File: config.mk
export PLATFORM = asap7
export DESIGN_NAME = instr_fetch_unit_flat
export DESIGN_NICKNAME = d
export VERILOG_FILES = /design/src/rtl/fetch_pkg.sv /design/src/rtl/instr_fetch_unit_if.sv /design/src/rtl/instr_mem.sv /design/src/rtl/instr_fetch_unit.sv /design/src/flat_wrapper.sv
export SDC_FILE = /design/constraint.sdc
export NUM_CORES = 2
export LEC_CHECK = 0
export BUFFER_PORTS_ARGS = -buffer_cell BUFx2_ASAP7_75t_R
export CORE_MARGIN = 0.5
export CORE_UTILIZATION = 35
export CORNER = BC
export CTS_CLUSTER_DIAMETER = 30
export DETAILED_ROUTE_END_ITERATION = 12
export SYNTH_ARGS = -nofsm -noshare
export SYNTH_HDL_FRONTEND = slang
export SYNTH_SLANG_ARGS = --single-unit
File: constraint.sdc
# times in ps, capacitances in fF
create_clock -name clk -period 730 [get_ports clk]
set_input_delay 146 -clock clk [delete_from_list [all_inputs] [get_ports clk]]
set_output_delay 146 -clock clk [all_outputs]
set_load 2 [all_outputs]
File: src/rtl/fetch_pkg.sv
// Shared types and constants for the instruction fetch stage.
package fetch_pkg;
  localparam int unsigned INSTR_W = 32;
  localparam logic [INSTR_W-1:0] HALT_WORD_DEFAULT = 32'hFFFF_FFFF;

  typedef enum logic [1:0] {
    IDLE = 2'd0,
    RUN  = 2'd1,
    HALT = 2'd2
  } fetch_state_t;
endpackage

File: src/rtl/instr_fetch_unit_if.sv
// Valid/ready instruction handoff from the fetch stage to the execute pipeline.
interface instr_fetch_unit_if;
  import fetch_pkg::*;

  logic [INSTR_W-1:0] InstrOut;
  logic               InstrValid;
  logic               OutReady;

  modport master (output InstrOut, output InstrValid, input OutReady);
  modport slave  (input InstrOut, input InstrValid, output OutReady);
endinterface

File: src/rtl/instr_mem.sv
// Instruction store: synchronous write port, asynchronous read port, not reset.
module instr_mem
  import fetch_pkg::*;
#(
  parameter int unsigned ADDR_W = 6,
  parameter int unsigned DEPTH  = 2 ** ADDR_W
) (
  input  logic               clk,
  input  logic               wrEn,
  input  logic [ADDR_W-1:0]  wrAddr,
  input  logic [INSTR_W-1:0] wrData,
  input  logic [ADDR_W-1:0]  rdAddr,
  output logic [INSTR_W-1:0] rdData
);
  logic [INSTR_W-1:0] mem [DEPTH];

  always_ff @(posedge clk) begin
    if (wrEn) mem[wrAddr] <= wrData;
  end

  assign rdData = mem[rdAddr];
endmodule

File: src/rtl/instr_fetch_unit.sv
// Fetch stage: run/halt FSM walking the PC through instruction memory and
// issuing one word per cycle over a valid/ready handshake.
module instr_fetch_unit
  import fetch_pkg::*;
#(
  parameter int unsigned        ADDR_W    = 6,
  parameter int unsigned        DEPTH     = 2 ** ADDR_W,
  parameter logic [INSTR_W-1:0] HALT_WORD = HALT_WORD_DEFAULT
) (
  input  logic                 clk,
  input  logic                 rst,
  input  logic                 LoadEn,
  input  logic [ADDR_W-1:0]    LoadAddr,
  input  logic [INSTR_W-1:0]   LoadData,
  input  logic                 Start,
  input  logic [ADDR_W:0]      ProgLen,
  instr_fetch_unit_if.master   outBus,
  output logic [ADDR_W-1:0]    PC,
  output logic                 Done
);
  localparam int unsigned LEN_W = ADDR_W + 1;

  fetch_state_t       stateQ, stateNext;
  logic [ADDR_W-1:0]  pcQ, pcNext;
  logic [LEN_W-1:0]   lenQ, lenNext;
  logic [INSTR_W-1:0] outQ, outNext;
  logic               validQ, validNext;
  logic               doneQ, doneNext;
  logic               memWe;
  logic               issue;
  logic [INSTR_W-1:0] rdData;

  instr_mem #(.ADDR_W(ADDR_W), .DEPTH(DEPTH)) uMem (
    .clk    (clk),
    .wrEn   (memWe),
    .wrAddr (LoadAddr),
    .wrData (LoadData),
    .rdAddr (pcQ),
    .rdData (rdData)
  );

  always_ff @(posedge clk) begin
    if (!rst) begin
      stateQ <= IDLE;
      pcQ    <= '0;
      lenQ   <= '0;
      outQ   <= '0;
      validQ <= 1'b0;
      doneQ  <= 1'b0;
    end else begin
      stateQ <= stateNext;
      pcQ    <= pcNext;
      lenQ   <= lenNext;
      outQ   <= outNext;
      validQ <= validNext;
      doneQ  <= doneNext;
    end
  end

  always_comb begin
    stateNext = stateQ;
    pcNext    = pcQ;
    lenNext   = lenQ;
    outNext   = outQ;
    validNext = validQ;
    memWe     = 1'b0;
    issue     = !validQ || outBus.OutReady;

    case (stateQ)
      IDLE: begin
        // Memory writes are blocked while reset is asserted so reset never corrupts the program.
        memWe = rst && LoadEn;
        if (Start && (ProgLen != '0)) begin
          lenNext   = (ProgLen > LEN_W'(DEPTH)) ? LEN_W'(DEPTH) : ProgLen;
          pcNext    = '0;
          stateNext = RUN;
        end
      end
      RUN: begin
        if (issue) begin
          if (rdData == HALT_WORD) begin
            validNext = 1'b0;
            stateNext = HALT;
          end else begin
            outNext   = rdData;
            validNext = 1'b1;
            pcNext    = pcQ + ADDR_W'(1);
            if ({1'b0, pcQ} == (lenQ - LEN_W'(1))) stateNext = HALT;
          end
        end
      end
      HALT: begin
        if (validQ && outBus.OutReady) validNext = 1'b0;
        if (Start && !validQ) stateNext = IDLE;
      end
      default: stateNext = IDLE;
    endcase

    doneNext = (stateNext == HALT);
  end

  assign outBus.InstrOut   = outQ;
  assign outBus.InstrValid = validQ;
  assign PC                = pcQ;
  assign Done              = doneQ;
endmodule

File: src/flat_wrapper.sv
// flat-port wrapper written by rule: the top's interface ports become plain ports
module instr_fetch_unit_flat import fetch_pkg::*;
#(
  parameter int unsigned        ADDR_W    = 6,
  parameter int unsigned        DEPTH     = 2 ** ADDR_W,
  parameter logic [INSTR_W-1:0] HALT_WORD = HALT_WORD_DEFAULT
)
  (clk, rst, LoadEn, LoadAddr, LoadData, Start, ProgLen, PC, Done, outBus_InstrOut, outBus_InstrValid, outBus_OutReady);
  instr_fetch_unit_if outBus_i ();
  input  logic clk;
  input  logic rst;
  input  logic LoadEn;
  input  logic [ADDR_W-1:0] LoadAddr;
  input  logic [INSTR_W-1:0] LoadData;
  input  logic Start;
  input  logic [ADDR_W:0] ProgLen;
  output logic [ADDR_W-1:0] PC;
  output logic Done;
  output wire logic [$bits(outBus_i.InstrOut)-1:0] outBus_InstrOut;
  output wire logic [$bits(outBus_i.InstrValid)-1:0] outBus_InstrValid;
  input wire logic [$bits(outBus_i.OutReady)-1:0] outBus_OutReady;
  assign outBus_InstrOut = outBus_i.InstrOut;
  assign outBus_InstrValid = outBus_i.InstrValid;
  assign outBus_i.OutReady = outBus_OutReady;
  instr_fetch_unit #(.ADDR_W(ADDR_W), .DEPTH(DEPTH), .HALT_WORD(HALT_WORD)) u_core (.clk(clk), .rst(rst), .LoadEn(LoadEn), .LoadAddr(LoadAddr), .LoadData(LoadData), .Start(Start), .ProgLen(ProgLen), .outBus(outBus_i), .PC(PC), .Done(Done));
endmodule
==> impl_results.rst <==
.. list-table::
   :header-rows: 1

   * - Metric
     - Value
   * - Ratio of cells with drive above 1 in the final layout
     - 0.188
   * - Die Span Y
     - 64.1 um
   * - Status
     - completed
   * - Setup fix buffers added after clock tree synthesis
     - 0
   * - Port-buffer cells
     - 89
   * - H-Tree Level Count
     - 3
   * - Post-placement cell area
     - 1360 um2
   * - Vias per cell
     - 8.74
   * - Final cycle utilization of the critical path
     - 0.907
   * - Final setup violation count
     - 0
   * - Vias in the first global route
     - 81600
   * - Clock input transition at the sequential cells of the worst setup and hold paths
     - 15 ps
   * - Fraction of the mapped netlist area in compound gates
     - 0.257
   * - Class of the most critical setup path
     - reg -> reg
   * - Kind of path behind the tightest hold check
     - reg -> reg
   * - Element type at the critical path start
     - flop
   * - Final Wtd Congestion
     - 0.586
   * - Mean routed wirelength per cell
     - 3.45 um
   * - Total clock sinks
     - 2102
   * - Total nets after synthesis
     - 10900
   * - Skew-Pair Late Insertion Delay
     - 94 ps
   * - Area share of the largest cell type after synthesis
     - 0.439
   * - Fin Clk Skew
     - 13.9 ps
   * - Max-cap viol count
     - 0
   * - Leading post-synthesis cells by cell area
     - DFFHQNx1_ASAP7_75t_R (44%), AO21x1_ASAP7_75t_R (14%), NOR2x1_ASAP7_75t_R (13%)
   * - Synthesized area per cell
     - 0.128 um2
   * - Post-synthesis adder-cell area fraction
     - 0
   * - Post-route minimum period
     - 662 ps
   * - Largest driver fanout on the critical path
     - 45
   * - Via count
     - 96100
   * - Critical path endpoint category
     - flop
   * - Worst reg-to-reg setup slack
     - 68 ps
   * - Slew margin rel.
     - 0.0918
   * - Antenna Cells
     - 0
   * - Data arrival time of the critical path
     - 750 ps
   * - Hold Slack
     - 49.3 ps
   * - Cells after synthesis
     - 10900
   * - Setup_tns
     - 0 ps
   * - Depth of the worst register-to-register path
     - 13
   * - Area Overhead vs Synth
     - 2.20%
   * - Sum of net half-perimeters after detailed placement
     - 22.2 mm
   * - Required time at the endpoint of the critical path
     - 818 ps
   * - Capture instance of the worst register-to-register path
     - u_core.outBus.InstrOut[30]
   * - PD cells
     - 10000 nW/um2
   * - Cell taking the most area after synthesis
     - DFFHQNx1_ASAP7_75t_R
   * - Slew @ Worst Pin
     - 291 ps
   * - Clock buffer count from CTS
     - 104
   * - Post-layout nets
     - 10300
   * - XOR/XNOR share of the synthesized area
     - 0.000690
   * - Warning count from the yosys run
     - 1
   * - First-pass detailed-route iteration total
     - 4
   * - Fillcell total
     - 17400
   * - Cell chosen for the clock root
     - BUFx16f_ASAP7_75t_R
   * - Number of buffers on the longest clock path
     - 3
   * - Cell Area, Synth
     - 1390 um2
   * - Post-synthesis cell type count
     - 42
   * - Fmax achieved
     - 1510 MHz
   * - Maximum VDD drop
     - 3.90 mV
   * - Final Total Pwr
     - 14.3 mW
   * - CTS resizes
     - 0
   * - Reported leakage power
     - 926 nW
   * - Maximum number of pins on one net before global-route repair
     - 111
   * - Core Util, Final
     - 0.359
   * - Die Outline Area
     - 4110 um2
   * - Total grt overflow
     - 0
   * - CTS tree
     - done
   * - Fraction of the mapped netlist area in simple logic gates
     - 0.225
   * - Commonest non-fill, non-tap cell in the layout
     - AO21x1_ASAP7_75t_R
   * - Row count
     - 233
   * - Combinational family with the most area after synthesis
     - compound AO/OA/AOI/OAI gates
   * - Multi-input combinational cell area
     - 674 um2
   * - Critical Path Sink
     - u_core.outBus.InstrOut[30]
   * - Top-level I/O count
     - 90
   * - Post-DRT Antenna Nets
     - 0
   * - Setup repair after global routing missed its margin
     - no
   * - DRC violation total after the first TritonRoute iteration
     - 2426
   * - Max Slew Vio Count
     - 0
   * - All-layer global routing usage
     - 0.106
   * - Post-Layout Inst Area
     - 1430 um2
   * - Starting utilization of the core area
     - 0.352
   * - Most used cells in the layout excluding fill and tap cells
     - AO21x1_ASAP7_75t_R (2278), DFFHQNx1_ASAP7_75t_R (2098), NOR2x1_ASAP7_75t_R (2060), OA211x2_ASAP7_75t_R (709), NAND2x1_ASAP7_75t_R (672)
   * - Post-cts hold buffer count
     - 0
   * - Share of synthesized area occupied by flip-flops and latches
     - 0.439
   * - DRC violation count after routing
     - 0
   * - Register bit total from synthesis
     - 2102
   * - Final hold violations
     - 0
   * - Total length of routed wires
     - 37.9 mm
   * - Width of the chip
     - 64.1 um
   * - First-pass GRT wire length
     - 53.3 mm
   * - Sequential cell area
     - 613 um2
   * - Core footprint
     - 3970 um2
[through the flow]
step | setup WS [ps] | instances
2_1_floorplan | 361 | 10900
3_3_place_gp | 97.8 | 10800
3_5_place_dp | 95.5 | 10800
4_1_cts | 88.0 | 11000
5_1_grt | 44.5 | 11000
6_report | 67.6 | 11000
[cell families (layout without fill, tap and decap cells)]
| logic type | count (synthesis) | count (layout) |
|---|---|---|
| buffers and inverters | 1682 | 1089 |
| AND/OR/NAND/NOR | 3553 | 3553 |
| AO/OA/AOI/OAI | 3546 | 3546 |
| XOR/XNOR | 6 | 6 |
| flip-flops | 2102 | 2102 |
[critical path, stage by stage, from the launching register on]
cell and delay (ps):
DFFHQNx3_ASAP7_75t_R 79, INVx3_ASAP7_75t_R 53, AND2x2_ASAP7_75t_R 65, BUFx6f_ASAP7_75t_R 30, OA211x2_ASAP7_75t_R 53, OR4x1_ASAP7_75t_R 27
AO33x2_ASAP7_75t_R 34, OA33x2_ASAP7_75t_R 31, AND5x1_ASAP7_75t_R 19, AND5x2_ASAP7_75t_R 26, AO221x1_ASAP7_75t_R 26, BUFx3_ASAP7_75t_R 39
OR2x2_ASAP7_75t_R 32, OA211x2_ASAP7_75t_R 25
[cell type report]
class	instances	share of cell area
Clock buffer	163	0.0405
Clock inverter	29	0.00283
Inverter	592	0.0183
Multi-Input combinational cell	7105	0.473
Sequential cell	2102	0.430
Tap cell	701	0.0143
Timing Repair Buffer	305	0.0211
[flip-flops by register name, summed over array words and instances, names as in the netlist, named ones only]
| name | flops |
|---|---|
| u_core.PC | 6 |
| u_core.lenQ | 7 |
| u_core.outBus.InstrOut | 32 |
| u_core.outBus.InstrValid | 1 |
| u_core.stateQ | 2 |
| u_core.uMem.mem | 2048 |
[per-layer routing]
| layer | wire, um | track usage | share of wire |
|---|---|---|---|
| M2 | 15000 | 0.258 | 0.40 |
| M3 | 18400 | 0.221 | 0.49 |
| M4 | 3790 | 0.0223 | 0.10 |
| M5 | 661 | 0.0131 | 0.017 |
| M6 | 11 | 0 | 0.00029 |
| M7 | 0 | 0.0000267 | 0 |
[where the power goes]
group | total (mW) | switching [mW] | leakage, nW | internal (mW)
sequential | 5.95 | 0.516 | 279 | 5.43
combinational | 4.37 | 2.19 | 585 | 2.17
clock | 4.02 | 1.62 | 61.6 | 2.40
total | 14.3 | 4.33 | 926 | 10.0
[cells in the mapped netlist, drive strengths merged]
master,n
AO32,19
AO21,2289
OA221,7
AOI211,133
OAI21,112
OAI22,26
AND3,76
AO222,3
AND5,8
XOR2,1
NOR2,2061
AOI221,4
OR3,43
AND4,18
OA222,2
AOI21,40
OR2,234
NAND2,672
OA33,15
AOI22,5
BUF,1090
OR5,15
OA21,96
AND2,286
OA31,1
AO221,46
AO22,1
XNOR2,5
INV,592
OA211,709
DFFHQN,2102
AO33,38
OR4,140
[how the worst min path moves through the flow]
stage,startpoint,end,cells after the start
2_1_floorplan,u_core.uMem.mem[12][0],u_core.uMem.mem[12][0],2
3_3_place_gp,u_core.uMem.mem[2][8],u_core.uMem.mem[2][8],2
3_5_place_dp,u_core.uMem.mem[2][17],u_core.uMem.mem[2][17],2
4_1_cts,u_core.uMem.mem[50][26],u_core.uMem.mem[50][26],2
5_1_grt,u_core.uMem.mem[18][3],u_core.uMem.mem[18][3],2
6_report,u_core.uMem.mem[50][26],u_core.uMem.mem[50][26],2
Note: power is estimated with default switching activity, not from simulation.
